<file path="config.mk">
export PLATFORM = ihp-sg13g2
export DESIGN_NAME = sdram_fill_resp
export DESIGN_NICKNAME = d
export VERILOG_FILES = /design/src/rtl/sdram_fill_resp.sv
export SDC_FILE = /design/constraint.sdc
export NUM_CORES = 1
export LEC_CHECK = 0
export BUFFER_PORTS_ARGS = -buffer_cell sg13g2_buf_2
export CORE_ASPECT_RATIO = 0.6
export CORE_UTILIZATION = 63
export DETAILED_ROUTE_END_ITERATION = 12
export HOLD_SLACK_MARGIN = 0.03
export PLACE_DENSITY = 0.95
export SLEW_MARGIN = 30
export SYNTH_ARGS = -nofsm -noshare
export SYNTH_HDL_FRONTEND = slang
export SYNTH_SLANG_ARGS = --single-unit
</file>
<file path="constraint.sdc">
create_clock -name ref_clk -period 5.86 [get_ports ref_clk]
set_clock_uncertainty 0.2 [all_clocks]
set_input_delay 0.879 -clock ref_clk [delete_from_list [all_inputs] [get_ports ref_clk]]
set_output_delay 0.879 -clock ref_clk [all_outputs]
set_load 0.05 [all_outputs]
</file>
<file path="src/rtl/sdram_fill_resp.sv">
// sdram_fill_resp: splits a data-memory block fill into row-bounded SDRAM read bursts and writes each returned byte into DM.
// Optional feature macro FILL_CHECKSUM_EN adds csum, the XOR of every byte written during the current fill.
module sdram_fill_resp #(
  parameter int ROW_LEN  = 512,
  parameter int DM_DEPTH = 65536
) (
  input  logic        ref_clk,
  input  logic        rst,
  input  logic        request,
  input  logic [24:0] start_addr,
  input  logic [24:0] length,
  output logic        granted,
  output logic        busy,
  output logic [15:0] row_length,
  output logic [7:0]  sd_data,
  output logic [15:0] sd_addr,
  output logic        sd_R_nW,
  output logic        err,
  output logic        rd_req,
  output logic [24:0] rd_addr,
  output logic [15:0] rd_len,
  input  logic        rd_ack,
  input  logic        rd_valid,
  input  logic [7:0]  rd_data
`ifdef FILL_CHECKSUM_EN
  ,
  output logic [7:0]  csum
`endif
);

  typedef enum logic [2:0] {IDLE, GRANT, ISSUE, STREAM, DONE} state_t;

  localparam logic [24:0] DEPTH    = 25'(DM_DEPTH);
  localparam logic [24:0] ROW_MASK = 25'(ROW_LEN - 1);
  localparam logic [16:0] ROW_SIZE = 17'(ROW_LEN);

  state_t      state;
  logic [24:0] addr;
  logic [24:0] rem;
  logic [15:0] ptr;
  logic [15:0] beats;

  assign row_length = 16'(ROW_LEN);

  // A burst never crosses an SDRAM row; room is at most ROW_LEN so 17 bits suffice.
  function automatic logic [15:0] burst_len(input logic [24:0] a, input logic [24:0] r);
    logic [16:0] room;
    room = ROW_SIZE - 17'(a & ROW_MASK);
    if (r < {8'd0, room}) return r[15:0];
    return room[15:0];
  endfunction

  always_ff @(posedge ref_clk or posedge rst) begin
    if (rst) begin
      state   <= IDLE;
      granted <= 1'b0;
      busy    <= 1'b0;
      sd_R_nW <= 1'b1;
      sd_data <= 8'd0;
      sd_addr <= 16'd0;
      rd_req  <= 1'b0;
      rd_addr <= 25'd0;
      rd_len  <= 16'd0;
      err     <= 1'b0;
      addr    <= 25'd0;
      rem     <= 25'd0;
      ptr     <= 16'd0;
      beats   <= 16'd0;
    end else begin
      granted <= 1'b0;
      sd_R_nW <= 1'b1;
      case (state)
        IDLE: begin
          if (request) begin
            addr    <= start_addr;
            rem     <= (length > DEPTH) ? DEPTH : length;
            err     <= (length > DEPTH);
            granted <= 1'b1;
            busy    <= 1'b1;
            ptr     <= 16'd0;
            state   <= GRANT;
          end
        end
        GRANT: begin
          if (rem == 25'd0) begin
            state <= DONE;
          end else begin
            rd_req  <= 1'b1;
            rd_addr <= addr;
            rd_len  <= burst_len(addr, rem);
            state   <= ISSUE;
          end
        end
        ISSUE: begin
          if (rd_ack) begin
            rd_req <= 1'b0;
            beats  <= rd_len;
            state  <= STREAM;
          end
        end
        // The next burst is set up from the post-increment address and count so it is ready the cycle ISSUE starts.
        STREAM: begin
          if (rd_valid) begin
            sd_R_nW <= 1'b0;
            sd_data <= rd_data;
            sd_addr <= ptr;
            ptr     <= ptr + 16'd1;
            addr    <= addr + 25'd1;
            rem     <= rem - 25'd1;
            beats   <= beats - 16'd1;
            if (beats == 16'd1) begin
              if (rem != 25'd1) begin
                rd_req  <= 1'b1;
                rd_addr <= addr + 25'd1;
                rd_len  <= burst_len(addr + 25'd1, rem - 25'd1);
                state   <= ISSUE;
              end else begin
                state <= DONE;
              end
            end
          end
        end
        DONE: begin
          busy  <= 1'b0;
          state <= IDLE;
        end
        default: state <= IDLE;
      endcase
    end
  end

`ifdef FILL_CHECKSUM_EN
  always_ff @(posedge ref_clk or posedge rst) begin
    if (rst) begin
      csum <= 8'd0;
    end else if (state == GRANT) begin
      csum <= 8'd0;
    end else if (state == STREAM && rd_valid) begin
      csum <= csum ^ rd_data;
    end
  end
`endif

endmodule

</file>
## Word level (Yosys, flattened, before mapping)

Index checks and enable logic that the tools add are counted.

- Add/subtract/negate cells: 6
- Eq/ne operators: 12
- Muxes and demuxes: 54
- Order comparisons: 3
- Reductions and logical operators: 15

Operators with widths:

| cell | number |
|---|---|
| $mux 25 | 9 |
| $mux 16 | 12 |
| $pmux 25 s2 | 3 |
| $pmux 16 s2 | 3 |
| $lt 25x17->1 | 2 |
| $add 25x1->25 const B | 1 |
| $gt 25x17->1 const B | 1 |
| $logic_not 25->1 | 1 |
| $ne 25x1->1 const B | 1 |
| $sub 25x1->25 const B | 1 |
| $sub 10x9->11 const A | 2 |
| $mux 1 | 18 |
| $mux 3 | 6 |
| $add 16x1->16 const B | 1 |
| $eq 16x1->1 const B | 1 |
| $sub 16x1->16 const B | 1 |
| $ne 2x2->1 const B | 6 |
| $pmux 3 s4 | 1 |
| $reduce_bool 2->1 | 4 |
| $eq 3x2->1 const B | 2 |
| $reduce_and 2->1 | 3 |
| $reduce_and 3->1 | 2 |
| $reduce_and 6->1 | 1 |
| $reduce_and 5->1 | 1 |
| 7 further kinds | 7 |

- Bits of input ports: 63
- Register bits after elaboration: 155
- Output and inout bits: 86
- Word-level logic and storage cells: 104

## Logic depth before layout (Yosys ltp)

Gate-level depths: netlist (run 1).

- Depth in word-level cells: 13
- Depth in mapped cells: 13
- Mapped depth without buffers: 10

## Worst setup path before layout (run 1)

No wires, ideal clock.

- Path kind: input to register
- Start: input port request
- End: register ptr[15]
- Required time: 5.538 ns
- Path slack: 3.540 ns
- Stages on the path: 9
- Setup time: 0.122 ns
- Buffers on the path: 1
- Arrival: 1.998 ns
- Path through: nand2b_2 -> o21ai_1 -> nand4_1 -> nor4_2 -> and2_1 -> buf_2 -> nand4_1 -> xor2_1 -> nor2_1

- Cells in the longest elaborated chain, start to end: 2

Ends and longest elaborated chain:

| what | RTL line | source |
|---|---|---|
| from (decl) | 9 | `input logic request,` |
| $ne 2x2->1 (no line) | n/a |  |
| $reduce_and 3->1 (no line) | n/a |  |
| to (signal assigned) | 107 | `ptr <= ptr + 16'd1;` |
| to (decl) | 40 | `logic [15:0] ptr;` |

No other way between the ends.
A chain may end at the register's enable or synchronous reset.

## Worst setup path in the final report (run 1)

- Start: register addr[1]
- End: register rd_len[3]

- Cells in the longest elaborated chain, start to end: 13
- Elaborated cells between the ends (all ways): 20
- Those cells by class: add/sub: 3; order compare: 2; mux: 15

Ends and longest elaborated chain:

| what | RTL line | source |
|---|---|---|
| from (decl) | 38 | `logic [24:0] addr;` |
| from (signal assigned) | 75 | `addr <= start_addr;` |
| from (signal assigned) | 108 | `addr <= addr + 25'd1;` |
| $add 25x1->25 | 115 | `rd_len <= burst_len(addr + 25'd1, rem - 25'd1);` |
| $sub 10x9->11 | 48 | `room = ROW_SIZE - 17'(a & ROW_MASK);` |
| $lt 25x17->1 | 49 | `if (r < {8'd0, room}) return r[15:0];` |
| $mux 1 | 49 |  |
| $mux 1 | 112 | `if (rem != 25'd1) begin` |
| $mux 1 | 111 | `if (beats == 16'd1) begin` |
| $mux 1 | 103 | `if (rd_valid) begin` |
| $mux 1 | 72 | `case (state)` |
| $mux 16 | 50 | `return room[15:0];` |
| $mux 16 | 112 |  |
| $mux 16 | 111 |  |
| $mux 16 | 103 |  |
| $pmux 16 s2 * | 72 |  |
| to (signal assigned) | 90 | `rd_len <= burst_len(addr, rem);` |
| to (signal assigned) | 115 |  |
| to (decl) | 21 | `output logic [15:0] rd_len,` |

Every way passes the cells marked *; elsewhere a longest branch is shown, timed or not. The select of a mux whose other input is x is not followed.

==> results.sh, run 1 <==
export IMPL_core_um2=25300
export IMPL_synth_top_area_cell="dfrbpq_1"
export IMPL_worstPathCellList="nand4_1 -> nor3_2 -> a21o_1 -> nand4_1 -> or2_1 -> mux2_1 -> nand4_1"
export IMPL_synth_xor_xnor_area_share_pct=4.54
export IMPL_grt_usage_pct=13.3
export IMPL_grt_max_degree=17
export IMPL_fin_ws_ps=3030
export IMPL_die_area_um2=39300
export IMPL_gr_total_overflow=0
export IMPL_crit_top_cell="nand4_1"
export IMPL_status="finished, violations left"
export IMPL_cts_repair_resized=0
export IMPL_grt_busiest_layer="Metal2"
export IMPL_drc=0
export IMPL_dpl_hpwl_um=29300
export IMPL_rrSetupSlack_ps=3030
export IMPL_port_buffers=126
export IMPL_synthSimpleGateAreaFrac_pct=22.2
export IMPL_final_period_utilization_pct=48.2
export IMPL_drt_total_wl_um=40500
export IMPL_synth_area_leaders="dfrbpq_1 (44%), o21ai_1 (8.1%), nand2_1 (4.5%)"
export IMPL_synthCells=1091
export IMPL_fp_dieW_um=245
export IMPL_rows=32
export IMPL_critPathLaunch="addr[1]"
export IMPL_hold_class="register to register"
export IMPL_final_antenna_net_count=0
export IMPL_area_growth_pct=14.7
export IMPL_synth_comb_area_leader="simple AND/OR/NAND/NOR gates"
export IMPL_post_place_ws_ps=2940
export IMPL_dr_wl_metal3_um=18700
export IMPL_drv_fanout=1
export IMPL_netlist_area_um2=16600
export IMPL_diodes=0
export IMPL_clk_pin_slew_ps=30
export IMPL_startpoint_type="register"
export IMPL_holdBufCountCts=0
export IMPL_timing_final_hold_violations=0
export IMPL_reg2reg_from="addr[1]"
export IMPL_use_metal2_pct=30.8
export IMPL_drv_cap=0
export IMPL_drtPass1Iterations=5
export IMPL_n_tap_cell=0
export IMPL_gp_congestion=0.591
export IMPL_wl_per_cell_um=31.4
export IMPL_grt_use_metal4_pct=0.936
export IMPL_wl_metal4_um=3200
export IMPL_muxShareOfSynthArea_pct=3.93
export IMPL_yosysWarnings=1
export IMPL_synth_ff_type="dfrbpq_1"
export IMPL_synth_cell_type_count=37
export IMPL_vias=9211
export IMPL_slew_headroom_pct=73.4
export IMPL_avgSynthCellArea_um2=15.2
export IMPL_tightest_slew_ps=668
export IMPL_setup_viol=0
export IMPL_antenna_found_initial=0
export IMPL_cts_sinks=149
export IMPL_yosys_register_bits=149
export IMPL_power_density_nw_per_um2=198
export IMPL_reg2reg_to="rd_len[3]"
export IMPL_drtIter0Drc=776
export IMPL_power_leakage_uw=0.533
export IMPL_cts_root_buf="buf_8"
export IMPL_vdd_drop_max_v=0.00730
export IMPL_grt_pass1_wl_um=62100
export IMPL_synth_compound_area_share_pct=16.3
export IMPL_viasPerCell=7.15
export IMPL_critical_path_arrival_ps=2840
export IMPL_htreeDepth=5
export IMPL_crit_type="register to register"
export IMPL_grt_pass1_vias=8915
export IMPL_worstPathMaxFanout=8
export IMPL_cts_made_buffers=49
export IMPL_max_freq_ghz=0.354
export IMPL_synth_seq_area_share_pct=43.9
export IMPL_metal2Wirelength_um=18200
export IMPL_cp_endpoint="rd_len[3]"
export IMPL_post_cts_repair_setup_buffers=0
export IMPL_setup_tns_final_ps=0
export IMPL_die_h_um=161
export IMPL_synth_common_cells="dfrbpq_1 (149), o21ai_1 (149), nand2_1 (102)"
export IMPL_grt_use_metal3_pct=22.2
export IMPL_cp_end_kind="register"
export IMPL_start_util_pct=65.6
export IMPL_fin_nets=1342
export IMPL_violations="max-fanout violations"
export IMPL_r2r_cells=7
export IMPL_slowest_delay_ps=480
export IMPL_cts_tree="built"
export IMPL_slowest_stage="nor3_2"
export IMPL_drive_gt1_share_pct=15.1
export IMPL_post_synth_top_area_fraction_pct=43.9
export IMPL_cts_path_max_buffers=3
export IMPL_post_route_util_pct=75.3
export IMPL_io_pins=149
export IMPL_min_period_ps=2830
export IMPL_clock_latency_ps=370
export IMPL_drv_slew=0
export IMPL_crit_required_ps=5880
export IMPL_rsz0062_at_grt="false"
## layout make-up
type	count	area, µm²
multi-input combinational	767	7800
timing repair buffer	238	1960
tie	22	160
sequential	149	7300
fill	1054	6250
clock buffer	49	1500
clock inverter	11	59.9
inverter	52	283
## power breakdown
part / switching, µW / internal, µW
clock network: 367 / 814
registers: 118 / 1580
logic: 581 / 312
total: 1070 / 2710
## placed cells by master (no fill, tap or decap), types with 16 or more instances in the layout
cell type	n
buf_16	16
nor4_1	22
or2_1	22
nand4_1	36
nand2_1	102
buf_8	33
tielo	21
a22oi_1	40
and2_1	23
nor2_1	75
nand2b_1	18
inv_1	63
dfrbpq_1	149
xor2_1	18
o21ai_1	149
nor3_1	24
a21o_1	19
buf_1	112
mux2_1	36
buf_2	126
a21oi_1	49
nand3_1	32
xnor2_1	34
## sequential cells by signal, summed over array words and instances (netlist names), 3 cells and up
name and count:
addr 25, beats 16, ptr 16, rd_addr 25
rd_len 10, rem 25, sd_addr 16, sd_data 8
state 3
## cells by family after synthesis
group,after synthesis
AO/OA/AOI/OAI,273
XOR/XNOR,52
buffers and inverters,173
flip-flops,149
multiplexers,36
other,2
AND/OR/NAND/NOR,406
## how the worst min path moves through the flow
stage	startpoint	depth (start not counted)	end	slack [ps]
6_report	rd_addr[23]	2	rd_addr[23]	80
5_1_grt	rd_addr[6]	2	rd_addr[6]	100
4_1_cts	rd_addr[23]	2	rd_addr[23]	80
3_5_place_dp	rd_addr[23]	2	rd_addr[23]	80
3_3_place_gp	rd_addr[15]	2	rd_addr[15]	70
2_1_floorplan	rem[12]	2	rem[12]	80
## per-layer routing
| metal | part of all wire, % | vias to the layer above |
|---|---|---|
| Metal1 | - | 4248 |
| Metal2 | 45 | 4299 |
| Metal3 | 46 | 620 |
| Metal4 | 7.9 | 44 |
| Metal5 | 0.82 | - |
## per-stage QoR
step / cells / power (µW) / area (µm²) / hold WS (ps)
4_1_cts: 1288 / 3740 / 19100 / 83.4
3_3_place_gp: 1228 / 2510 / 17500 / 70.3
2_1_floorplan: 1111 / 2410 / 16800 / 79.0
6_report: 1288 / 3780 / 19100 / 81.2
5_1_grt: 1288 / 3900 / 19100 / 98.0
3_5_place_dp: 1228 / 2550 / 17500 / 75.7
## worst max-delay path: cells and delay by family (launching register included)
family,cells,cell delay [ps]
muxes,1,210
AOI/OAI and AO/OA,1,160
and+or+nand+nor,5,1840
DFF,1,270
(Power assumes the default switching activity.)
==> run 2, diff against run 1 <==
--- a/config.mk
+++ b/config.mk
@@ -7,10 +7,10 @@
 export LEC_CHECK = 0
 export BUFFER_PORTS_ARGS = -buffer_cell sg13g2_buf_2
 export CORE_ASPECT_RATIO = 0.6
-export CORE_UTILIZATION = 63
+export CORE_UTILIZATION = 52
 export DETAILED_ROUTE_END_ITERATION = 12
 export HOLD_SLACK_MARGIN = 0.03
-export PLACE_DENSITY = 0.95
+export PLACE_DENSITY = 0.9
 export SLEW_MARGIN = 30
 export SYNTH_ARGS = -nofsm -noshare
 export SYNTH_HDL_FRONTEND = slang
==> constraint.sdc (replaced) <==
create_clock -name ref_clk -period 2.4 [get_ports ref_clk]
set_clock_uncertainty 0.2 [all_clocks]
set_input_delay 0.36 -clock ref_clk [delete_from_list [all_inputs] [get_ports ref_clk]]
set_output_delay 0.36 -clock ref_clk [all_outputs]
set_load 0.05 [all_outputs]
==> run 2 against run 1 <==
  * Register-to-register slack worse by 3000 ps
  * Largest cell class unchanged
  * Clock power up 140%
  * The run still ends with max-fanout violations unresolved
  * Non-clock buffer count rose by 62
==> results.sh, run 2 (synthesis gave the netlist of run 1 again) <==
export IMPL_final_cell_mix="o21ai_1 (149), dfrbpq_1 (149), buf_2 (144), buf_1 (117), nand2_1 (102)"
export IMPL_hold_depth=3
export IMPL_hold_class="primary input to register"
export IMPL_startpoint_type="register"
export IMPL_power_leakage_uw=0.864
export IMPL_dpl_hpwl_um=29900
export IMPL_cts_sinks=149
export IMPL_port_buffers=126
export IMPL_vias=8979
export IMPL_viasPerCell=6.65
export IMPL_timing_final_hold_violations=0
export IMPL_drv_cap=0
export IMPL_area_growth_pct=19.8
export IMPL_setup_viol=0
export IMPL_gr_total_overflow=0
export IMPL_dp_cells=1249
export IMPL_drv_fanout=1
export IMPL_final_period_utilization_pct=97.2
export IMPL_critical_path_arrival_ps=2390
export IMPL_final_cells=1350
export IMPL_top_regs="addr: 25 flops, rd_addr: 25 flops, rem: 25 flops"
export IMPL_clock_latency_ps=380
export IMPL_drv_slew=0
export IMPL_grt_pass1_vias=8942
export IMPL_r2r_cells=10
export IMPL_setup_tns_final_ps=0
export IMPL_core_um2=31400
export IMPL_cts_made_buffers=49
export IMPL_min_period_ps=2330
export IMPL_fillCellCount=1522
export IMPL_cts_repair_resized=0
export IMPL_wl_metal4_um=2070
export IMPL_die_area_um2=46100
export IMPL_reg2reg_to="rd_addr[12]"
export IMPL_drtIter0Drc=682
export IMPL_final_cell_area_um2=19900
export IMPL_worstHoldStart="length[1]"
export IMPL_io_pins=149
export IMPL_tightest_slew_ps=385
export IMPL_clk_pin_slew_ps=30
export IMPL_crit_type="register to register"
export IMPL_wl_per_cell_um=29.3
export IMPL_n_tap_cell=0
export IMPL_drive_gt1_share_pct=15.9
export IMPL_slew_headroom_pct=84.6
export IMPL_rsz0062_at_grt="false"
export IMPL_dr_wl_metal3_um=18300
export IMPL_multi_input_area_um2=7800
export IMPL_fp_dieW_um=266
export IMPL_min_to="rem[1]"
export IMPL_vdd_drop_max_v=0.0125
export IMPL_grt_pass1_wl_um=61400
export IMPL_drtPass1Iterations=7
export IMPL_max_freq_ghz=0.429
export IMPL_fin_nets=1404
export IMPL_drc=0
export IMPL_grt_usage_pct=11.1
export IMPL_status="finished, violations left"
export IMPL_worstPathMaxFanout=8
export IMPL_cts_path_max_buffers=3
export IMPL_die_h_um=173
export IMPL_start_util_pct=53.0
export IMPL_cts_root_buf="buf_8"
export IMPL_htreeDepth=5
export IMPL_diodes=0
export IMPL_reg2reg_from="rem[0]"
export IMPL_metal2Wirelength_um=18900
export IMPL_cts_tree="built"
export IMPL_rrSetupSlack_ps=70
export IMPL_place_area_um2=17700
export IMPL_grt_max_degree=17
export IMPL_rows=36
export IMPL_cp_end_kind="register"
export IMPL_crit_required_ps=2460
export IMPL_power_density_nw_per_um2=468
export IMPL_final_antenna_net_count=0
export IMPL_antenna_found_initial=0
export IMPL_gp_congestion=0.586
export IMPL_violations="max-fanout violations"
export IMPL_seq_area_um2=7300
export IMPL_drt_total_wl_um=39600
[run 2: cell type report]
type                    count  share of cell area [%]
inverters                  52                    1.43
clock buffers              49                    7.55
flip-flops and latches    149                    36.7
multi-input cells         767                    39.2
repair buffers            300                    14.1
clock inverters            11                   0.301
tie cells                  22                   0.802
[run 2: worst max path at each step]
stage               cells past startpoint     from  slack (ps)           to
floorplan                               1      rst         340      addr[0]
global placement                       11  addr[1]         250    rd_len[4]
detailed placement                      9  addr[2]         210    rd_len[3]
CTS                                    10   rem[0]         150  rd_addr[12]
global route                           10   rem[0]          20   rd_addr[6]
finish                                 10   rem[0]          70  rd_addr[12]
[run 2: power by group]
group | internal [µW] | switching, µW | total [µW]
clock | 1990 | 892 | 2880
sequential | 3870 | 305 | 4170
combinational | 842 | 1420 | 2260
total | 6700 | 2610 | 9310
[run 2: repair_timing]
| action | 4_1_cts | 5_1_grt |
|---|---|---|
| hold endpoints to repair | 33 | 5 |
| hold buffers | 33 | 5 |
| setup buffers | 0 | 3 |
| setup endpoints to repair | 0 | 7 |
[run 2: stage by stage]
| stage | util, % | total power (µW) | hold WS (ps) | setup WS, ps |
|---|---|---|---|---|
| 6_report | 63.5 | 9310 | 42.5 | 66.8 |
| 3_5_place_dp | 56.5 | 6290 | 75.1 | 214 |
| 5_1_grt | 63.5 | 9650 | 40.2 | 21.0 |
| 4_1_cts | 63.2 | 9220 | 30.4 | 150 |
| 2_1_floorplan | - | 5870 | 79.0 | 336 |
| 3_3_place_gp | 56.5 | 6210 | 72.7 | 246 |
[run 2: metal layers]
layer   global-route usage [%]  share of wire [%]
Metal2                    25.6                 48
Metal5                  0.0529               0.80
Metal4                   0.276                5.2
Metal3                    19.0                 46
[run 2: critical path, stage by stage, from the launching register on]
cell      delay, ps
dfrbpq_1        220
buf_1           140
or4_1           310
nor3_1          260
nand4_1         240
nand4_1         100
buf_2           130
buf_2           130
buf_2           150
buf_1           160
mux2_1          180
==> run 3, diff against run 2 <==
--- a/config.mk
+++ b/config.mk
@@ -9,6 +9,7 @@
 export CORE_ASPECT_RATIO = 0.6
 export CORE_UTILIZATION = 52
 export DETAILED_ROUTE_END_ITERATION = 12
+export GPL_TIMING_DRIVEN = 0
 export HOLD_SLACK_MARGIN = 0.03
 export PLACE_DENSITY = 0.9
 export SLEW_MARGIN = 30
==> run 3 against run 2 <==
  * The run still ends with max-fanout violations unresolved
  * Largest power group unchanged
  * Global-route usage increased by 1.9 points
  * Largest cell class unchanged
  * Cell area increased by 6.0%
  * Final cell count increased by 7.3%
  * Hold slack improved by 3.2 ps
  * Fmax decreased by 0.99%
  * Highest routed layer unchanged
  * Register-to-register slack got worse by 20 ps
==> results.sh, run 3 (synthesis gave the netlist of run 1 again) <==
export IMPL_cts_path_max_buffers=3
export IMPL_p_seq_share_pct=41.3
export IMPL_drtIter0Drc=848
export IMPL_diodes=0
export IMPL_setup_viol=0
export IMPL_grt_pass1_vias=9434
export IMPL_antenna_found_initial=0
export IMPL_core_um2=31400
export IMPL_max_freq_ghz=0.424
export IMPL_viasPerCell=6.74
export IMPL_final_antenna_net_count=0
export IMPL_io_pins=149
export IMPL_power_leakage_uw=0.805
export IMPL_vdd_drop_max_v=0.00939
export IMPL_final_common_cell="buf_2"
export IMPL_drtPass1Iterations=5
export IMPL_worstPathMaxFanout=8
export IMPL_drv_fanout=1
export IMPL_cts_made_buffers=49
export IMPL_fp_dieW_um=266
export IMPL_drt_total_wl_um=47300
export IMPL_n_tap_cell=0
export IMPL_final_cell_mix="buf_2 (168), buf_1 (159), o21ai_1 (149), dfrbpq_1 (149), nand2_1 (102)"
export IMPL_crit_top_cell="buf_4"
export IMPL_critPathLaunch="rem[3]"
export IMPL_grt_pass1_wl_um=69800
export IMPL_final_cells=1449
export IMPL_switching_share_pct=28.7
export IMPL_clk_pin_slew_ps=30
export IMPL_pwr_share_clk_pct=29.8
export IMPL_startpoint_type="register"
export IMPL_gr_total_overflow=0
export IMPL_worstPathCellList="buf_4 -> buf_4 -> or4_1 -> buf_8 -> buf_4 -> nor3_2 -> nand4_1 -> nand4_1 -> buf_2 -> buf_8 -> buf_4 -> buf_4 -> buf_2 -> buf_1 -> o21ai_1"
export IMPL_final_period_utilization_pct=98.2
export IMPL_drv_cap=0
export IMPL_fin_nets=1503
export IMPL_dp_cells=1333
export IMPL_intPower_uw=6990
export IMPL_cts_tree="built"
export IMPL_reg2reg_from="rem[3]"
export IMPL_die_h_um=173
export IMPL_drv_slew=0
export IMPL_grt_usage_pct=13.0
export IMPL_cts_root_buf="buf_8"
export IMPL_timing_final_hold_violations=0
export IMPL_cts_sinks=149
export IMPL_top_regs="addr: 25 flops, rd_addr: 25 flops, rem: 25 flops"
export IMPL_switchingPower_uw=2810
export IMPL_clock_latency_ps=370
export IMPL_drive_gt1_share_pct=19.5
export IMPL_dpl_hpwl_um=35900
export IMPL_port_buffers=126
export IMPL_crit_family="buffers and inverters"
export IMPL_rows=36
export IMPL_grt_max_degree=17
export IMPL_tightest_slew_ps=348
export IMPL_slowest_delay_ps=240
export IMPL_area_growth_pct=27.0
export IMPL_power_density_nw_per_um2=464
export IMPL_crit_buf_inv=10
export IMPL_die_area_um2=46100
export IMPL_min_period_ps=2360
export IMPL_cp_endpoint="rd_addr[15]"
export IMPL_violations="max-fanout violations"
export IMPL_critical_path_arrival_ps=2390
export IMPL_post_route_util_pct=67.3
export IMPL_hold_class="primary input to register"
export IMPL_crit_required_ps=2440
export IMPL_worst_path_stages=15
export IMPL_reg2reg_to="rd_addr[15]"
export IMPL_start_util_pct=53.0
export IMPL_gp_congestion=0.591
export IMPL_rrSetupSlack_ps=40
export IMPL_status="finished, violations left"
export IMPL_htreeDepth=5
export IMPL_crit_type="register to register"
export IMPL_slew_headroom_pct=86.1
export IMPL_drc=0
export IMPL_setup_tns_final_ps=0
export IMPL_vias=9764
export IMPL_wl_per_cell_um=32.6
export IMPL_r2r_cells=15
export IMPL_cp_end_kind="register"
export IMPL_combPwrFrac_pct=28.9
export IMPL_slowest_stage="nand4_1"
==> run 3: changes by cell type in the layout (fill, tap and decap cells not counted), sizes merged <==
cell and delta:
dlygate4sd3 -2, buf +101
==> run 3: how the worst min path moves through the flow <==
stage,start,end,slack (ps),depth (start not counted)
4_1_cts,start_addr[5],addr[5],30,3
3_3_place_gp,rd_addr[11],rd_addr[11],70,2
2_1_floorplan,rem[12],rem[12],80,2
6_report,length[13],rem[13],50,3
3_5_place_dp,busy,busy,70,2
5_1_grt,start_addr[1],addr[1],50,5
==> run 3: timing repair <==
item | in CTS | in global routing
endpoints found under the hold margin | 29 | 7
setup endpoints to repair | 75 | 72
pin swaps | 5 | 8
hold buffers | 29 | 7
gates resized for setup | 16 | 27
setup buffers | 4 | 16
==> run 3: power groups by stage <==
stage	Sequential (µW)	Combinational, µW	Clock (µW)
after floorplan	4120	1750	0
after global placement	4060	2320	0
after CTS	4040	2630	2910
final	4050	2830	2920
after detailed placement	4070	2540	0
after global routing	4080	2990	3030
==> run 3: layout make-up <==
class	count	area (µm²)
clock buffer	49	1500
clock inverter	11	59.9
inverter	52	287
multi-input combinational	767	7870
timing repair buffer	278	2690
buffer	121	1240
fill	1481	10300
sequential	149	7300
tie	22	160
==> run 3: worst register-to-register path, delay by kind of cell, from the launching register on <==
| family | cells | stage delay [ps] |
|---|---|---|
| AO/OA/AOI/OAI | 1 | 120 |
| buffers and inverters | 10 | 1090 |
| flip-flops | 1 | 170 |
| AND/OR/NAND/NOR | 4 | 670 |
==> run 3: per-layer routing <==
layer	routed length (µm)	GRT usage, %	part of all wire [%]	vias to the layer above
Metal5	1080	0.800	2.3	-
Metal4	3370	0.571	7.1	75
Metal3	21700	22.5	46	663
Metal2	21100	28.7	45	4448
Metal1	-	-	-	4578
==> run 3: metrics by stage <==
stage	hold WS, ps	setup WS [ps]	power (µW)	area [µm²]
global placement	70.4	-263	6390	17900
CTS	32.1	3.38	9580	20700
detailed placement	73.7	-558	6610	18600
finish	45.7	43.5	9800	21100
floorplan	79.0	336	5870	16800
global route	48.6	-10.8	10100	21100
